File: config.mk
export PLATFORM = ihp-sg13g2
export DESIGN_NAME = mem_bus_arbiter
export DESIGN_NICKNAME = d
export VERILOG_FILES = /design/src/rtl/mem_bus_arbiter.sv
export SDC_FILE = /design/constraint.sdc
export NUM_CORES = 1
export LEC_CHECK = 0
export BUFFER_PORTS_ARGS = -buffer_cell sg13g2_buf_2
export CAP_MARGIN = 20
export CORE_UTILIZATION = 40
export CTS_CLUSTER_SIZE = 8
export DETAILED_ROUTE_END_ITERATION = 10
export GPL_ROUTABILITY_DRIVEN = 0
export GPL_TIMING_DRIVEN = 0
export PLACE_DENSITY = 0.79
export SKIP_CTS_REPAIR_TIMING = 1
export SLEW_MARGIN = 0
export SYNTH_ARGS = -nofsm -noshare
export SYNTH_HDL_FRONTEND = slang
export SYNTH_SLANG_ARGS = --single-unit
File: constraint.sdc
create_clock -name MCLK -period 0.9 [get_ports MCLK]
set_input_delay 0.135 -clock MCLK [delete_from_list [all_inputs] [get_ports MCLK]]
set_output_delay 0.135 -clock MCLK [all_outputs]
set_load 0.02 [all_outputs]
File: src/rtl/mem_bus_arbiter.sv
// mem_bus_arbiter: shares one MemoryMap port between the CPU and a DMA engine.
// A three-state FSM (IDLE -> ACCESS -> DONE) runs one access at a time.
// FRAM-region addresses get FRAM_WAIT extra ACCESS cycles.
// DMA has priority, but a pending CPU request is granted after at most
// DMA_MAX_BURST consecutive DMA grants.
// Ports:
//   MCLK, rst                               clock, synchronous active-high reset
//   cpu_req/MAB/MDBwrite/MW/BW              CPU request and access fields
//   cpu_ack, cpu_rdata                      CPU completion pulse and read data
//   dma_req/MAB/MDBwrite/MW/BW              DMA request and access fields
//   dma_ack, dma_rdata                      DMA completion pulse and read data
//   MAB, MDBwrite, MW, BW                   registered MemoryMap drive
//   MDBread                                 MemoryMap read data (combinational)
//   owner                                   00 none, 01 CPU, 10 DMA
module mem_bus_arbiter #(
    parameter logic [15:0] FRAM_START    = 16'h8000,
    parameter int unsigned FRAM_WAIT     = 1,
    parameter int unsigned DMA_MAX_BURST = 4
) (
    input  logic        MCLK,
    input  logic        rst,
    input  logic        cpu_req,
    input  logic [15:0] cpu_MAB,
    input  logic [15:0] cpu_MDBwrite,
    input  logic        cpu_MW,
    input  logic        cpu_BW,
    output logic        cpu_ack,
    output logic [15:0] cpu_rdata,
    input  logic        dma_req,
    input  logic [15:0] dma_MAB,
    input  logic [15:0] dma_MDBwrite,
    input  logic        dma_MW,
    input  logic        dma_BW,
    output logic        dma_ack,
    output logic [15:0] dma_rdata,
    output logic [15:0] MAB,
    output logic [15:0] MDBwrite,
    output logic        MW,
    output logic        BW,
    input  logic [15:0] MDBread,
    output logic [1:0]  owner
);

    localparam int unsigned WAIT_W  = 3;
    localparam int unsigned BURST_B = $clog2(DMA_MAX_BURST + 1);
    localparam int unsigned BURST_W = (BURST_B < 1) ? 1 : BURST_B;

    localparam logic [1:0] IDLE   = 2'd0;
    localparam logic [1:0] ACCESS = 2'd1;
    localparam logic [1:0] DONE   = 2'd2;

    localparam logic [1:0] OWN_NONE = 2'b00;
    localparam logic [1:0] OWN_CPU  = 2'b01;
    localparam logic [1:0] OWN_DMA  = 2'b10;

    logic [1:0]         state, state_nx;
    logic [WAIT_W-1:0]  wait_cnt, wait_nx;
    logic [BURST_W-1:0] burst_cnt, burst_nx;
    logic               lat_mw, lat_mw_nx;
    logic [15:0]        mab_nx, mdbwrite_nx, cpu_rdata_nx, dma_rdata_nx;
    logic               mw_nx, bw_nx, cpu_ack_nx, dma_ack_nx;
    logic [1:0]         owner_nx;

    logic               grant_dma, grant_cpu, sel_mw, sel_bw;
    logic [15:0]        sel_addr, sel_wdata;
    logic [WAIT_W-1:0]  sel_wait;

    // Arbitration and winner field selection.
    always_comb begin
        grant_dma = dma_req && (!cpu_req || (burst_cnt < BURST_W'(DMA_MAX_BURST)));
        grant_cpu = !grant_dma && cpu_req;
        sel_addr  = grant_dma ? dma_MAB      : cpu_MAB;
        sel_wdata = grant_dma ? dma_MDBwrite : cpu_MDBwrite;
        sel_mw    = grant_dma ? dma_MW       : cpu_MW;
        sel_bw    = grant_dma ? dma_BW       : cpu_BW;
        sel_wait  = (sel_addr >= FRAM_START) ? WAIT_W'(FRAM_WAIT) : '0;
    end

    // Next-state and next-output logic.
    always_comb begin
        state_nx     = state;
        wait_nx      = wait_cnt;
        burst_nx     = burst_cnt;
        lat_mw_nx    = lat_mw;
        mab_nx       = MAB;
        mdbwrite_nx  = MDBwrite;
        bw_nx        = BW;
        mw_nx        = 1'b0;
        cpu_ack_nx   = 1'b0;
        dma_ack_nx   = 1'b0;
        cpu_rdata_nx = cpu_rdata;
        dma_rdata_nx = dma_rdata;
        owner_nx     = owner;

        case (state)
            IDLE: begin
                if (!cpu_req) begin
                    burst_nx = '0;
                end
                if (grant_dma || grant_cpu) begin
                    if (grant_dma) begin
                        owner_nx = OWN_DMA;
                        // grant_dma with cpu_req implies burst_cnt is below the limit
                        if (cpu_req) begin
                            burst_nx = burst_cnt + BURST_W'(1);
                        end
                    end else begin
                        owner_nx = OWN_CPU;
                        burst_nx = '0;
                    end
                    state_nx    = ACCESS;
                    mab_nx      = sel_bw ? sel_addr : {sel_addr[15:1], 1'b0};
                    mdbwrite_nx = sel_wdata;
                    bw_nx       = sel_bw;
                    lat_mw_nx   = sel_mw;
                    wait_nx     = sel_wait;
                    // MW is registered, so it is raised on entry to the final ACCESS cycle
                    mw_nx       = (sel_wait == '0) ? sel_mw : 1'b0;
                end
            end
            ACCESS: begin
                if (wait_cnt != '0) begin
                    wait_nx = wait_cnt - WAIT_W'(1);
                    mw_nx   = (wait_cnt == WAIT_W'(1)) ? lat_mw : 1'b0;
                end else begin
                    state_nx = DONE;
                    if (owner == OWN_DMA) begin
                        dma_rdata_nx = MDBread;
                        dma_ack_nx   = 1'b1;
                    end else begin
                        cpu_rdata_nx = MDBread;
                        cpu_ack_nx   = 1'b1;
                    end
                end
            end
            DONE: begin
                state_nx = IDLE;
                owner_nx = OWN_NONE;
            end
            default: begin
                state_nx = IDLE;
                owner_nx = OWN_NONE;
            end
        endcase
    end

    // State and output registers.
    always_ff @(posedge MCLK) begin
        if (rst) begin
            state     <= IDLE;
            wait_cnt  <= '0;
            burst_cnt <= '0;
            lat_mw    <= 1'b0;
            MAB       <= '0;
            MDBwrite  <= '0;
            MW        <= 1'b0;
            BW        <= 1'b0;
            cpu_ack   <= 1'b0;
            dma_ack   <= 1'b0;
            cpu_rdata <= '0;
            dma_rdata <= '0;
            owner     <= OWN_NONE;
        end else begin
            state     <= state_nx;
            wait_cnt  <= wait_nx;
            burst_cnt <= burst_nx;
            lat_mw    <= lat_mw_nx;
            MAB       <= mab_nx;
            MDBwrite  <= mdbwrite_nx;
            MW        <= mw_nx;
            BW        <= bw_nx;
            cpu_ack   <= cpu_ack_nx;
            dma_ack   <= dma_ack_nx;
            cpu_rdata <= cpu_rdata_nx;
            dma_rdata <= dma_rdata_nx;
            owner     <= owner_nx;
        end
    end

endmodule

File: ihp-sg13g2_excerpts/config.mk
# Some lines of ihp-sg13g2/config.mk
# The design's config.mk overrides what is set with ?=.
export DONT_USE_CELLS += \
sg13g2_lgcp_1 \
sg13g2_sighold \
sg13g2_slgcp_1 \
sg13g2_dfrbp_2
export MIN_ROUTING_LAYER    ?= Metal2
export MAX_ROUTING_LAYER    ?= Metal5
File: ihp-sg13g2_excerpts/tech.lef
# Some lines of ihp-sg13g2/lef/sg13g2_tech.lef
LAYER Metal2
  TYPE ROUTING ;
  DIRECTION VERTICAL ;
  PITCH 0.48 ;
  WIDTH 0.20 ;
END Metal2
LAYER Metal3
  TYPE ROUTING ;
  DIRECTION HORIZONTAL ;
  PITCH 0.42 ;
  WIDTH 0.20 ;
END Metal3
LAYER Metal4
  TYPE ROUTING ;
  DIRECTION VERTICAL ;
  PITCH 0.48 ;
  WIDTH 0.20 ;
END Metal4
LAYER Metal5
  TYPE ROUTING ;
  DIRECTION HORIZONTAL ;
  PITCH 0.42 ;
  WIDTH 0.20 ;
END Metal5
# Some lines of ihp-sg13g2/lef/sg13g2_stdcell.lef
SITE CoreSite
  CLASS CORE ;
  SIZE 0.48 BY 3.78 ;
END CoreSite
File: ihp-sg13g2_excerpts/setRC.tcl
# Some lines of ihp-sg13g2/setRC.tcl
# kohm/um and pF/um, for estimates until the routed wires are extracted.
set_layer_rc -layer Metal2 -resistance 2.53519E-03 -capacitance 1.69121E-04
set_layer_rc -layer Metal3 -resistance 1.54329E-03 -capacitance 1.82832E-04
set_layer_rc -layer Metal4 -resistance 6.31424E-04 -capacitance 1.66454E-04
set_layer_rc -layer Metal5 -resistance 6.84051E-04 -capacitance 8.57431E-05
set_wire_rc -signal -resistance 2.07259E-03 -capacitance 1.73072E-04
set_wire_rc -clock -resistance 2.48603E-03 -capacitance 1.44812E-04
File: ihp-sg13g2_excerpts/cells.lib
/* Excerpt of the cell library that the flow read, with its values unchanged. It holds, for a
   selection of cell families, the type with the most total area after synthesis (run 1). Some cells
   of the worst setup path after layout (run 1) are included. Delay tables are given for some arcs
   of that path. Other cells, attributes and tables are omitted. */
/* ihp-sg13g2/lib/sg13g2_stdcell_typ_1p20V_25C.lib */
library (sg13g2_stdcell_typ_1p20V_25C) {
  delay_model : table_lookup;
  capacitive_load_unit (1,pf);
  leakage_power_unit : "1pW";
  time_unit : "1ns";
  voltage_unit : "1V";
  nom_temperature : 25;
  nom_voltage : 1.2;
  operating_conditions (sg13g2_stdcell_typ_1p20V_25C) {
    process : 1;
    temperature : 25;
    voltage : 1.2;
  }
  lu_table_template (TIMING_DELAY_7x7ds1) {
    variable_1 : input_net_transition;
    variable_2 : total_output_net_capacitance;
  }
  cell (sg13g2_a21oi_1) {
    area : 9.072;
    cell_leakage_power : 114.477;
    pin (Y) {
      direction : "output";
      function : "!((A1*A2)+B1)";
    }
    pin (A1) {
      direction : "input";
      capacitance : 0.00301392;
      rise_capacitance : 0.00298592;
      fall_capacitance : 0.00304192;
    }
    pin (A2) {
      direction : "input";
      capacitance : 0.00304949;
      rise_capacitance : 0.00309582;
      fall_capacitance : 0.00300316;
    }
    pin (B1) {
      direction : "input";
      capacitance : 0.00287829;
      rise_capacitance : 0.0029488;
      fall_capacitance : 0.00280779;
    }
  }
  cell (sg13g2_buf_16) {
    area : 45.36;
    pin (X) {
      direction : "output";
      function : "A";
      timing () {
        related_pin : "A";
        timing_sense : positive_unate;
        timing_type : combinational;
        cell_fall (TIMING_DELAY_7x7ds1) {
          index_1 ("0.0186, 0.0966, 0.174, 0.3294, 0.6408, 1.263, 2.5074");
          index_2 ("0.001, 0.3744, 0.624, 1.0368, 1.728, 2.88, 4.8");
          values ( \
            "0.0631229, 0.12956, 0.165312, 0.223308, 0.320019, 0.480939, 0.749005", \
            "0.100157, 0.167888, 0.203552, 0.261638, 0.358405, 0.519348, 0.78702", \
            "0.124746, 0.194519, 0.230303, 0.288416, 0.385101, 0.546034, 0.813954", \
            "0.160312, 0.234926, 0.270804, 0.328902, 0.425571, 0.586231, 0.854067", \
            "0.208986, 0.292811, 0.329244, 0.386726, 0.482565, 0.643289, 0.910704", \
            "0.26891, 0.367907, 0.406347, 0.464199, 0.560185, 0.719694, 0.985989", \
            "0.346639, 0.465055, 0.50836, 0.569306, 0.66554, 0.826143, 1.0922" \
          );
        }
      }
    }
    pin (A) {
      direction : "input";
      capacitance : 0.0170499;
      rise_capacitance : 0.0173358;
      fall_capacitance : 0.016764;
    }
  }
  cell (sg13g2_dfrbpq_1) {
    area : 48.9888;
    cell_leakage_power : 510.516;
    pin (Q) {
      direction : "output";
      function : "IQ";
    }
    pin (CLK) {
      direction : "input";
      capacitance : 0.00276968;
      rise_capacitance : 0.00296935;
      fall_capacitance : 0.00253673;
    }
    pin (D) {
      direction : "input";
      capacitance : 0.00141962;
      rise_capacitance : 0.00140953;
      fall_capacitance : 0.00142972;
    }
    pin (RESET_B) {
      direction : "input";
      capacitance : 0.00508666;
      rise_capacitance : 0.00509659;
      fall_capacitance : 0.00507838;
    }
    ff (IQ,IQN) {
      clear : "RESET_B'";
      clocked_on : "CLK";
      next_state : "D";
    }
  }
  cell (sg13g2_dfrbpq_2) {
    area : 50.8032;
    pin (Q) {
      direction : "output";
      function : "IQ";
      timing () {
        related_pin : "CLK";
        timing_sense : non_unate;
        timing_type : rising_edge;
        cell_fall (TIMING_DELAY_7x7ds1) {
          index_1 ("0.0186, 0.0966, 0.174, 0.3294, 0.6408, 1.263, 2.5074");
          index_2 ("0.001, 0.0468, 0.078, 0.1296, 0.216, 0.36, 0.6");
          values ( \
            "0.166796, 0.229169, 0.264228, 0.321604, 0.417295, 0.576601, 0.841756", \
            "0.204373, 0.266674, 0.301771, 0.359087, 0.454836, 0.614001, 0.879566", \
            "0.229688, 0.291984, 0.327085, 0.384473, 0.480137, 0.639458, 0.904642", \
            "0.266348, 0.328652, 0.363775, 0.42114, 0.516847, 0.676008, 0.941281", \
            "0.317347, 0.379652, 0.414753, 0.472102, 0.567793, 0.727, 0.992259", \
            "0.386113, 0.448498, 0.483598, 0.540978, 0.636648, 0.795895, 1.06114", \
            "0.47277, 0.535037, 0.570129, 0.627507, 0.723248, 0.882508, 1.14765" \
          );
        }
      }
    }
    pin (CLK) {
      direction : "input";
      capacitance : 0.00277906;
      rise_capacitance : 0.00297907;
      fall_capacitance : 0.00254571;
    }
    pin (D) {
      direction : "input";
      capacitance : 0.00142328;
      rise_capacitance : 0.00141333;
      fall_capacitance : 0.00143324;
    }
    pin (RESET_B) {
      direction : "input";
      capacitance : 0.00513072;
      rise_capacitance : 0.00514108;
      fall_capacitance : 0.00512209;
    }
    ff (IQ,IQN) {
      clear : "RESET_B'";
      clocked_on : "CLK";
      next_state : "D";
    }
  }
  cell (sg13g2_nand2_2) {
    area : 10.8864;
    pin (Y) {
      direction : "output";
      function : "!(A*B)";
      timing () {
        related_pin : "B";
        timing_sense : negative_unate;
        timing_type : combinational;
        cell_rise (TIMING_DELAY_7x7ds1) {
          index_1 ("0.0186, 0.0966, 0.174, 0.3294, 0.6408, 1.263, 2.5074");
          index_2 ("0.001, 0.0468, 0.078, 0.1296, 0.216, 0.36, 0.6");
          values ( \
            "0.0246127, 0.0903247, 0.133784, 0.205462, 0.325464, 0.525477, 0.858124", \
            "0.0487727, 0.133504, 0.17829, 0.250165, 0.370137, 0.570481, 0.902809", \
            "0.0611994, 0.168046, 0.21761, 0.292105, 0.412426, 0.612261, 0.945095", \
            "0.0776601, 0.22231, 0.28416, 0.370306, 0.49817, 0.700453, 1.03333", \
            "0.0970966, 0.301209, 0.384331, 0.496352, 0.649772, 0.871069, 1.21215", \
            "0.117837, 0.402762, 0.52099, 0.672913, 0.87744, 1.15228, 1.53852", \
            "0.135257, 0.528177, 0.697817, 0.918504, 1.20165, 1.57283, 2.06489" \
          );
        }
      }
    }
    pin (A) {
      direction : "input";
      capacitance : 0.00559162;
      rise_capacitance : 0.00568422;
      fall_capacitance : 0.00549903;
    }
    pin (B) {
      direction : "input";
      capacitance : 0.00571313;
      rise_capacitance : 0.00595231;
      fall_capacitance : 0.00547395;
    }
  }
  cell (sg13g2_nor3_1) {
    area : 9.072;
    cell_leakage_power : 95.0841;
    pin (Y) {
      direction : "output";
      function : "!(A+B+C)";
    }
    pin (A) {
      direction : "input";
      capacitance : 0.00301098;
      rise_capacitance : 0.00297013;
      fall_capacitance : 0.00305182;
    }
    pin (B) {
      direction : "input";
      capacitance : 0.00302226;
      rise_capacitance : 0.00301265;
      fall_capacitance : 0.00303188;
    }
    pin (C) {
      direction : "input";
      capacitance : 0.00289876;
      rise_capacitance : 0.00297618;
      fall_capacitance : 0.00282134;
    }
  }
}
# Cells and area after synthesis (run 1), for the excerpt's cell types
synth_cells_by_type:
  columns: ["cell", "count", "area_um2"]
  rows:
  - ["dfrbpq_1", 79, 3870.1]
  - ["nor3_1", 67, 607.8]
  - ["a21oi_1", 55, 499.0]
  - ["nand2_2", 20, 217.7]
  - ["types not in the excerpt (25)", 256, 2322.4]
  - ["total", 477, 7517.0]

# Cell delays on the worst setup path of the routed design (run 1)
# Loads are pin plus wire capacitance. Wire resistance can move a delay away from a plain table lookup.
layout_path_start:
  path_type: "reg-to-reg"
  launch_clk_at_ns: 0.3345
layout_path_arcs:
  columns: ["cell", "pins", "edges", "input_wire_delay_ns", "input_transition_ns", "fanout", "output_load_pF", "arc_delay_ns"]
  rows:
  - ["dfrbpq_2", "CLK to Q", "rise to fall", 0.0000, 0.0357, 3, 0.0154, 0.1945]
  - ["or2_1", "B to X", "fall to fall", 0.0003, 0.0366, 1, 0.0121, 0.1256]
  - ["buf_8", "A to X", "fall to fall", 0.0001, 0.0536, 6, 0.0344, 0.0914]
  - ["or4_1", "A to X", "fall to fall", 0.0006, 0.0286, 1, 0.0107, 0.2273]
  - ["buf_8", "A to X", "fall to fall", 0.0001, 0.0655, 3, 0.0350, 0.0973]
  - ["buf_16", "A to X", "fall to fall", 0.0006, 0.0292, 3, 0.0363, 0.0743]
  - ["buf_16", "A to X", "fall to fall", 0.0007, 0.0229, 8, 0.0708, 0.0768]
  - ["nand2_2", "B to Y", "fall to rise", 0.0028, 0.0287, 1, 0.0093, 0.0400]
  - ["a21oi_2", "A2 to Y", "rise to fall", 0.0001, 0.0360, 1, 0.0043, 0.0541]
layout_path_end:
  arrival_time_ns: 1.3212
  required_ns: 1.1070
  setup_slack_ns: -0.2143

==> metrics.md, run 1 <==
| Metric | Value |
|---|---|
| Most used standard cell by instance count after synthesis | dfrbpq_1 |
| Most instantiated cells after synthesis | 79 x dfrbpq_1, 67 x nor3_1, 55 x a21oi_1, 52 x nand2_1, 38 x inv_1 |
| Transition at the pin with the smallest max-transition slack | around 0.27 ns |
| Number of placement rows | 35 |
| Starting utilization of the core area | about two fifths |
| Library cell occupying the most area in the post-synthesis netlist | dfrbpq_1 |
| Routed length on Metal3 | roughly 10000 um |
| Largest net degree at the start of global routing | 17 |
| Synthesized netlist cell count | ~480 |
| Area inside the core boundary | between 0.015 and 0.02 mm^2 |
| Kind of cell adding the most delay to the critical path | simple AND/OR/NAND/NOR gates |
| Avg Cell Area, Syn | about 16 um^2 |
| Hold violation total from the final report | 0 |
| Status | finished, violations left |
| Top Metal Used | Metal5 |
| Share of the yosys chip area belonging to registers | about half |
| Failing checks | fanout limit, setup timing |
| Overall global routing resource usage | under 10% |
| Via count of the routed design | roughly 4600 |
| Seq cells post-synth | approximately 80 |
| CTS tree | built |
| Number of warnings reported in the yosys synthesis log | 1 |
| Final worst clock skew | 0.00711 ns |
| Syn Std Cell Area | 0.00752 mm^2 |
| Final number of max-transition violations | 0 |
| Data arrival time of the critical path | 1.32 ns |
| Achievable frequency | ~0.9 GHz |
| Register cell area after layout | between 0.003 and 0.004 mm^2 |
| Clk Latency, worst-skew pair | roughly 0.34 ns |
| Startpoint-to-endpoint class of the critical path | reg -> reg |
| Net count reported at finish | 907 |
| Endpoint kind of the worst setup timing path | flop |
| Initial antenna violation count | 0 |
| Total grt overflow | 0 |
| Worst path cell trace | or2_1, buf_8, or4_1, buf_8, buf_16, buf_16, nand2_2, a21oi_2 |
| Violation count after the first detailed-routing iteration | 298 |
| Standard cell area after detailed placement | about 0.01 mm^2 |
| Post-DR vias/cell | 5.57 |
| Period minus WS final | roughly 1.1 ns |
| Tap Cells | 0 |
| Launching element type of the critical path | flop |
| Hold slack final | 0.0407 ns |
| Worst min-delay path category | in -> reg |
| Total number of H-tree levels | 4 |
| Wire length reported by the detailed router | between 20000 and 25000 um |
| Final setup margin | -0.214 ns |
| Clock Root Buffer | buf_4 |
| Inserted Diodes | 0 |
| Die width | between 150 and 200 um |
| HPWL after detailed placement | 16000 um |
| Number of distinct library cells after synthesis | 29 |
| Pins over their fanout limit | 1 |
| DRC violation count after routing | 0 |
| Buf+Inv Stages, Crit Path | 4 |
| Cell Pwr Density | around 770 mW/mm^2 |
| Worst endpoint required time | around 1.1 ns |
| Worst slew margin relative to its limit | about 89% |
| Total Die Area | just under 0.03 mm^2 |
| Number of endpoints failing setup at the final stage | 74 |
| Count of clock tree sinks | between 70 and 80 |
| Via count of the first global-routing pass | 4239 |
| Maximum buffer depth of the clock tree | 2 |
| Count of input and output buffers | about 160 |
| Main synth FF type | dfrbpq_1 |
| Final cell area excluding filler cells | about 0.013 mm^2 |
| Detail Route Antenna Nets | 0 |
| Metal2 WL | approximately 13000 um |
| Top Ports | 158 |
| Worst path slowest cell | or4_1 |
| Clock transition time at the flip-flop clock pins of the worst setup and hold paths | 0.04 ns |
| Max cap viols | 0 |
| Total iterations of the first detailed-routing run | 5 |
| Area share of the largest cell type after synthesis | 51.5% |
| Wire length per cell after detailed routing | roughly 29 um |
| Reg2reg setup slack | -0.21 ns |
| Ratio of final minimum period to clock period | 124% |
| Crit path largest cell delay | approximately 0.23 ns |
| Height of the chip | approximately 170 um |
| Metal4 wire len | around 1100 um |
| Total clock buffers created by CTS | 17 |
| Number of fill cells in the layout | 753 |
| Worst IR Drop VDD | ~10000 uV |
| First-pass GRT wire length | ~30000 um |
| Area of the multi-input gates | approximately 0.0038 mm^2 |
| Top fanout value on the critical path | 8 |
| Layout overhead on the synthesized area | 71.9% |
| Largest cells by area after synthesis | dfrbpq_1 51%, nor3_1 8.1%, a21oi_1 6.6% |
| Leakage power total | between 400 and 500 nW |
| Setup repair after global routing missed its margin | true |
| Fraction of final layout cells sized beyond drive strength 1 | about 50% |
==> area by class of cell <==
cell class,count,area share (%)
sequential,79,30.0
multi-input combinational,320,29.6
timing repair buffer,247,24.2
buffer,37,6.19
tie,79,4.44
clock buffer,31,3.82
inverter,38,1.60
clock inverter,1,0.0421
==> placed cells by master, fill, tap and decap left out, types with 2 or more instances in the layout <==
cell / count
dfrbpq_2: 6
buf_4: 2
nand2b_2: 2
nand2_2: 47
nand2b_1: 4
and3_1: 33
nor3_2: 58
a21oi_1: 26
a22oi_1: 2
and2_1: 3
dlygate4sd3_1: 17
inv_1: 39
nor2_1: 30
o21ai_1: 3
nand2_1: 25
or4_1: 2
buf_16: 28
nor2b_1: 3
nor2_2: 7
nor4_2: 5
and4_1: 2
tiehi: 79
buf_1: 59
dfrbpq_1: 73
or2_1: 4
a21oi_2: 49
buf_8: 36
nor3_1: 9
buf_2: 173
==> worst register-to-register path, stage delays in order, from the launching register on <==
cell      delay, ns
dfrbpq_2       0.19
or2_1          0.13
buf_8          0.09
or4_1          0.23
buf_8          0.10
buf_16         0.07
buf_16         0.08
nand2_2        0.04
a21oi_2        0.05
==> path summary, 6_finish.rpt <==
check	startpoint	to	depth (start not counted)
hold / removal	rst	MW	3
setup reg to reg	wait_cnt[0]	cpu_rdata[11]	8
setup / recovery	wait_cnt[0]	cpu_rdata[11]	8
hold reg to reg	MAB[15]	MAB[15]	2
==> state kept, by name, summed over array words and instances, names as in the netlist <==
| signal | count |
|---|---|
| MDBwrite | 16 |
| burst_cnt | 3 |
| MAB | 16 |
| dma_ack | 1 |
| cpu_rdata | 16 |
| owner | 2 |
| BW | 1 |
| lat_mw | 1 |
| MW | 1 |
| cpu_ack | 1 |
| wait_cnt | 3 |
| state | 2 |
| dma_rdata | 16 |
==> per-layer routing <==
metal	global-route usage, %	vias up
Metal1	-	2275
Metal2	22.4	2179
Metal3	14.0	181
Metal4	0	2
Metal5	0	-
==> cell families (layout without fill, tap and decap cells) <==
logic type / after synthesis / in the layout / share of synthesized area (%)
muxes: 1 / 1 / 0.241
AOI/OAI and AO/OA: 80 / 80 / 11.2
buffers and inverters: 77 / 354 / 7.34
and+or+nand+nor: 239 / 239 / 29.7
other: 1 / 79 / 0.0965
DFF: 79 / 79 / 51.5
==> per-stage QoR <==
stage | worst slack (ns) | instances | utilization [%] | total power [W] | setup TNS [ns]
after global routing | -0.295 | 832 | 71.4 | 0.0102 | -13.37
after floorplan | -0.104 | 555 | - | 0.00599 | -1.94
after detailed placement | -0.657 | 746 | 53.9 | 0.00657 | -34.43
after global placement | -0.316 | 711 | 52.5 | 0.00647 | -15.88
after CTS | -0.650 | 778 | 56.7 | 0.00909 | -29.59
final | -0.214 | 832 | 71.4 | 0.00990 | -9.83
==> power by group <==
group	total (W)	switching [W]	internal, W
registers	0.00523	0.000117	0.00511
logic	0.00213	0.00106	0.00107
clock network	0.00255	0.00103	0.00152
Power figures use the tool's default switching activity.
==> inputs of run 2 (changes only) <==
- SETUP_SLACK_MARGIN: unset -> 0.02
==> metrics.md, run 2 (synthesized netlist as in run 1, its figures left out) <==
| Metric | Value |
|---|---|
| Hold violation total from the final report | 1 (was 0) |
| Die width | 172 um (unchanged) |
| Total iterations of the first detailed-routing run | 4 (was 5) |
| Minimum setup slack after placement | -0.600 ns (was -0.657 ns) |
| CTS tree | built (unchanged) |
| Count of clock tree sinks | 79 (unchanged) |
| Cell Pwr Density | 787 mW/mm^2 (was 766 mW/mm^2) |
| Leading cell types in the layout, fill and taps excluded | 168 x buf_2, 79 x tiehi, 73 x dfrbpq_1 (was 173 x buf_2, 79 x tiehi, 73 x dfrbpq_1) |
| Failing checks | hold timing, fanout limit, setup timing (was fanout limit, setup timing) |
| Layout overhead on the synthesized area | 65.4% (was 71.9%) |
| Number of placement rows | 35 (unchanged) |
| Data arrival time of the critical path | 1.31 ns (was 1.32 ns) |
| Final setup margin | -0.213 ns (was -0.214 ns) |
| Worst slew margin relative to its limit | 89.5% (was 89.4%) |
| Tap Cells | 0 (unchanged) |
| Endpoint kind of the worst setup timing path | flop (unchanged) |
| Leakage power total | 468 nW (was 457 nW) |
| Top Ports | 158 (unchanged) |
| Net count reported at finish | 894 (was 907) |
| Number of endpoints failing setup at the final stage | 70 (was 74) |
| Via count of the first global-routing pass | 4318 (was 4239) |
| Post-DR vias/cell | 5.46 (was 5.57) |
| Area inside the core boundary | 0.0181 mm^2 (unchanged) |
| Worst min-delay path category | in -> reg (unchanged) |
| Launching element type of the critical path | flop (unchanged) |
| Number of placed instances with taps included | 746 (unchanged) |
| Maximum buffer depth of the clock tree | 2 (unchanged) |
| Count of input and output buffers | 156 (unchanged) |
| Total Power Consumption | 0.00978 W (was 0.00990 W) |
| Final number of max-transition violations | 0 (unchanged) |
| Wire length reported by the detailed router | 22600 um (was 24400 um) |
| Achievable frequency | 0.899 GHz (was 0.897 GHz) |
| Pins over their fanout limit | 1 (unchanged) |
| Clk Latency, worst-skew pair | 0.33 ns (was 0.34 ns) |
| Area of the multi-input gates | 0.00383 mm^2 (about the same) |
| Via count of the routed design | 4463 (was 4637) |
| Register cell area after layout | 0.00388 mm^2 (unchanged) |
| Detail Route Antenna Nets | 0 (unchanged) |
| Inserted Diodes | 0 (unchanged) |
| Hold slack final | -0.0138 ns (was 0.0407 ns) |
| Period minus WS final | 1.11 ns (about the same) |
| Utilization after layout | 68.7% (was 71.4%) |
| Worst path cell trace | or2_1, buf_4, or4_1, buf_8, buf_8, buf_8, nand2_1, a21oi_2 (was or2_1, buf_8, or4_1, buf_8, buf_16, buf_16, nand2_2, a21oi_2) |
| Max cap viols | 0 (unchanged) |
| Overall global routing resource usage | 8.73% (was 8.88%) |
| Number of fill cells in the layout | 824 (was 753) |
| Total grt overflow | 0 (unchanged) |
| Largest net degree at the start of global routing | 17 (unchanged) |
| Starting utilization of the core area | 41.5% (unchanged) |
| Top cell by count, worst path | buf_8 |
| First-pass GRT wire length | 29100 um (was 29500 um) |
| Wire length per cell after detailed routing | 27.7 um (was 29.3 um) |
| Setup repair after global routing missed its margin | true (unchanged) |
| Worst path slowest cell | or4_1 (unchanged) |
| Ratio of final minimum period to clock period | 124% (about the same) |
| Total Die Area | 0.0296 mm^2 (unchanged) |
| Worst IR Drop VDD | 59200 uV (was 10000 uV) |
| Fraction of final layout cells sized beyond drive strength 1 | 49.3% (was 49.9%) |
| DRC violation count after routing | 0 (unchanged) |
| Clock Root Buffer | buf_4 (unchanged) |
| Height of the chip | 172 um (unchanged) |
| Crit path largest cell delay | 0.24 ns (was 0.23 ns) |
| Initial antenna violation count | 0 (unchanged) |
| Total clock buffers created by CTS | 17 (unchanged) |
| Leading cell type in the layout, fill and taps excluded | buf_2 (unchanged) |
| Status | finished, violations left (unchanged) |
| Startpoint-to-endpoint class of the critical path | reg -> reg (unchanged) |
| Transition at the pin with the smallest max-transition slack | 0.265 ns (was 0.266 ns) |
| Worst endpoint required time | 1.10 ns (was 1.11 ns) |
| Top fanout value on the critical path | 8 (unchanged) |
| Number of standard cells in the layout, taps in and fillers out | 818 (was 832) |
| Violation count after the first detailed-routing iteration | 261 (was 298) |
| Clock transition time at the flip-flop clock pins of the worst setup and hold paths | 0.03 ns (was 0.04 ns) |
| Final worst clock skew | 0.00569 ns (was 0.00711 ns) |
| HPWL after detailed placement | 16200 um (was 16000 um) |
| Total number of H-tree levels | 4 (unchanged) |
run 2: final timing paths:
check,from,endpoint,slack [ns],depth (start not counted)
hold reg to reg,dma_rdata[2],dma_rdata[2],0.30,2
setup reg to reg,wait_cnt[0],cpu_rdata[9],-0.21,8
hold / removal,MDBread[5],cpu_rdata[5],-0.01,3
setup / recovery,wait_cnt[0],cpu_rdata[9],-0.21,8
run 2: metal layers:
| metal | vias up | routed length [um] | track usage [%] | part of all wire [%] |
|---|---|---|---|---|
| Metal5 | - | 16 | 0 | 0.071 |
| Metal4 | 2 | 956 | 0 | 4.2 |
| Metal3 | 148 | 9540 | 13.9 | 42 |
| Metal2 | 2070 | 12100 | 21.8 | 54 |
| Metal1 | 2243 | - | - | - |
run 2: cell type report:
class	instances	area share, %
Tie cell	79	4.61
Buffer	37	5.37
Clock buffer	30	3.91
Timing Repair Buffer	234	22.4
Inverter	38	1.66
Multi-Input combinational cell	320	30.8
Sequential cell	79	31.2
Clock inverter	1	0.0438
run 2: critical path, delay by kind of cell, from the launching register on:
| family | cells | cell delay, ns |
|---|---|---|
| AOI/OAI and AO/OA | 1 | 0.06 |
| DFF | 1 | 0.19 |
| buffers and inverters | 4 | 0.34 |
| and+or+nand+nor | 3 | 0.40 |
run 2: power breakdown:
part           internal (W)  switching (W)
logic               0.00102        0.00102
clock network       0.00150        0.00101
registers           0.00511       0.000119
run 2: metrics by stage:
| step | area, um^2 | TNS [ns] |
|---|---|---|
| 6_report | 12400 | -7.49 |
| 5_1_grt | 12400 | -11.42 |
| 4_1_cts | 10300 | -30.73 |
| 2_1_floorplan | 8140 | -1.86 |
| 3_3_place_gp | 9550 | -12.80 |
| 3_5_place_dp | 9810 | -30.61 |
==> inputs of run 3 (changes only) <==
- CELL_PAD_IN_SITES_DETAIL_PLACEMENT: unset -> 0
- CELL_PAD_IN_SITES_GLOBAL_PLACEMENT: unset -> 1
- CORE_UTILIZATION: 40 -> 36
- PLACE_DENSITY: 0.79 -> 0.89
==> metrics.md, run 3 (synthesized netlist as in run 1, its figures left out) <==
| Metric | Value |
|---|---|
| Status | finished, violations left (unchanged) |
| Failing checks | fanout limit, setup timing (was hold timing, fanout limit, setup timing) |
| Top fanout value on the critical path | 6 (was 8) |
| Setup repair after global routing missed its margin | true (unchanged) |
| Data arrival time of the critical path | 1.31 ns (about the same) |
| Final setup margin | -0.249 ns (was -0.213 ns) |
| Post-DR vias/cell | 5.24 (was 5.46) |
| Largest net degree at the start of global routing | 17 (unchanged) |
| Worst IR Drop VDD | 11700 uV (was 59200 uV) |
| Levels on crit path | 8 (unchanged) |
| Worst slew margin relative to its limit | 88.8% (was 89.5%) |
| Startpoint-to-endpoint class of the critical path | reg -> reg (unchanged) |
| Via count of the routed design | 4291 (was 4463) |
| Count of clock tree sinks | 79 (unchanged) |
| Final worst clock skew | 0.0110 ns (was 0.00569 ns) |
| Total iterations of the first detailed-routing run | 4 (unchanged) |
| Standard cell area after detailed placement | 0.00981 mm^2 (unchanged) |
| Launch instance of the worst register-to-register path | wait_cnt[2] (was wait_cnt[0]) |
| Pins over their fanout limit | 1 (unchanged) |
| Routed length on Metal3 | 9780 um (was 9540 um) |
| Wire length per cell after detailed routing | 27.3 um (was 27.7 um) |
| Worst path cell trace | nand2b_2, buf_1, nor4_2, buf_2, buf_8, buf_2, nand2_2, a21oi_2 (was or2_1, buf_4, or4_1, buf_8, buf_8, buf_8, nand2_1, a21oi_2) |
| Number of fill cells in the layout | 979 (was 824) |
| Via count of the first global-routing pass | 4382 (was 4318) |
| Kind of cell adding the most delay to the critical path | buffers and inverters (was simple AND/OR/NAND/NOR gates) |
| DRC violation count after routing | 0 (unchanged) |
| First-pass GRT wire length | 29200 um (was 29100 um) |
| Violation count after the first detailed-routing iteration | 189 (was 261) |
| Final number of max-transition violations | 0 (unchanged) |
| Detail Route Antenna Nets | 0 (unchanged) |
| Count of input and output buffers | 156 (unchanged) |
| Launching element type of the critical path | flop (unchanged) |
| Total clock buffers created by CTS | 17 (unchanged) |
| Die width | 180 um (was 172 um) |
| Layout overhead on the synthesized area | 71.1% (was 65.4%) |
| Cell Pwr Density | 895 mW/mm^2 (was 787 mW/mm^2) |
| Number of standard cells in the layout, taps in and fillers out | 819 (was 818) |
| Tap Cells | 0 (unchanged) |
| Net count reported at finish | 894 (unchanged) |
| Clk Latency, worst-skew pair | 0.29 ns (was 0.33 ns) |
| Total grt overflow | 0 (unchanged) |
| Total number of H-tree levels | 4 (unchanged) |
| Starting utilization of the core area | 37.3% (was 41.5%) |
| Endpoint kind of the worst setup timing path | flop (unchanged) |
| Inserted Diodes | 0 (unchanged) |
| Fraction of final layout cells sized beyond drive strength 1 | 51.8% (was 49.3%) |
| Number of placement rows | 37 (was 35) |
| Max cap viols | 0 (unchanged) |
| Number of endpoints failing setup at the final stage | 72 (was 70) |
| Top cell by count, worst path | buf_2 (was buf_8) |
| Worst endpoint required time | 1.06 ns (was 1.10 ns) |
| Final cell area excluding filler cells | 0.0129 mm^2 (was 0.0124 mm^2) |
| Number of placed instances with taps included | 746 (unchanged) |
| Transition at the pin with the smallest max-transition slack | 0.280 ns (was 0.265 ns) |
| Maximum buffer depth of the clock tree | 2 (unchanged) |
| Number of cells on the worst hold path | 3 (unchanged) |
| Leading cell types in the layout, fill and taps excluded | 172 x buf_2, 79 x tiehi, 74 x dfrbpq_1 (was 168 x buf_2, 79 x tiehi, 73 x dfrbpq_1) |
| Start point of the critical path | wait_cnt[2] (was wait_cnt[0]) |
| Worst path slowest cell | dfrbpq_1 (was or4_1) |
| Overall global routing resource usage | 8.08% (was 8.73%) |
| Period minus WS final | 1.15 ns (was 1.11 ns) |
| Worst min-delay path category | in -> reg (unchanged) |
| CTS tree | built (unchanged) |
| Ratio of final minimum period to clock period | 128% (was 124%) |
| Clock transition time at the flip-flop clock pins of the worst setup and hold paths | 0.03 ns (about the same) |
| Top Ports | 158 (unchanged) |
| Achievable frequency | 0.871 GHz (was 0.899 GHz) |
| Buf+Inv Stages, Crit Path | 4 (unchanged) |
| Metal4 wire len | 452 um (was 956 um) |
| Metal2 WL | 12100 um (about the same) |
| Hold violation total from the final report | 0 (was 1) |
| Register-to-Register Path Depth | 8 (unchanged) |
| Wire length reported by the detailed router | 22300 um (was 22600 um) |
| Post-Route Setup TNS | -9.75 ns (was -7.49 ns) |
| Leakage power total | 576 nW (was 468 nW) |
| Total Die Area | 0.0322 mm^2 (was 0.0296 mm^2) |
| Reg-to-Reg End | dma_rdata[7] (was cpu_rdata[9]) |
| Reg2reg setup slack | -0.25 ns (was -0.21 ns) |
| Area inside the core boundary | 0.0201 mm^2 (was 0.0181 mm^2) |
| Leading cell type in the layout, fill and taps excluded | buf_2 (unchanged) |
| Initial antenna violation count | 0 (unchanged) |
| Height of the chip | 180 um (was 172 um) |
| Capture point of the critical path | dma_rdata[7] (was cpu_rdata[9]) |
| HPWL after detailed placement | 16200 um (about the same) |
| Crit path largest cell delay | 0.20 ns (was 0.24 ns) |
| Clock Root Buffer | buf_8 (was buf_4) |
-- run 3: cell types whose count changed in the layout (fill, tap and decap cells not counted), sizes merged --
cell         before  now
buf             285  296
dlygate4sd3      16    6
-- run 3: per-stage QoR --
step	power (W)	utilization (%)	setup WS (ns)	hold slack, ns
6_report	0.0115	63.9	-0.249	0.0294
5_1_grt	0.0119	63.9	-0.306	-0.00386
4_1_cts	0.0107	53.0	-0.645	-0.00708
3_5_place_dp	0.00661	48.7	-0.725	0.292
2_1_floorplan	0.00602	-	-0.0974	0.212
3_3_place_gp	0.00652	47.4	-0.301	0.286
-- run 3: cell type report --
class                           instances  area [um^2]  share of cell area [%]
Buffer                                 37          699                    5.43
Tie cell                               79          573                    4.46
Multi-Input combinational cell        320         3840                    29.8
Timing Repair Buffer                  234         2810                    21.8
Clock buffer                           31          851                    6.61
Sequential cell                        79         3880                    30.2
Inverter                               38          207                    1.61
Clock inverter                          1         5.44                  0.0423
-- run 3: worst register-to-register path: stages (launching register included) --
cell,delay (ns)
dfrbpq_1,0.20
nand2b_2,0.17
buf_1,0.10
nor4_2,0.11
buf_2,0.15
buf_8,0.10
buf_2,0.08
nand2_2,0.05
a21oi_2,0.06
-- run 3: worst min-delay path by stage --
stage	start	end	slack (ns)
floorplan	rst	state[1]	0.21
global placement	cpu_rdata[13]	cpu_rdata[13]	0.29
detailed placement	dma_rdata[2]	dma_rdata[2]	0.29
CTS	rst	state[1]	-0.007
global route	MDBread[10]	dma_rdata[10]	-0.004
finish	MDBread[10]	dma_rdata[10]	0.03
-- run 3: where the power goes --
part	total (W)	switching (W)	internal, W
registers	0.00524	0.000122	0.00512
logic	0.00221	0.00106	0.00115
clock network	0.00407	0.00123	0.00283
total	0.0115	0.00241	0.00910
-- run 3: per-layer routing --
| metal | share of wire [%] | vias up | track usage [%] |
|---|---|---|---|
| Metal1 | - | 2254 | - |
| Metal5 | 0 | - | 0 |
| Metal4 | 2.0 | 0 | 0.238 |
| Metal2 | 54 | 1967 | 18.8 |
| Metal3 | 44 | 70 | 13.7 |
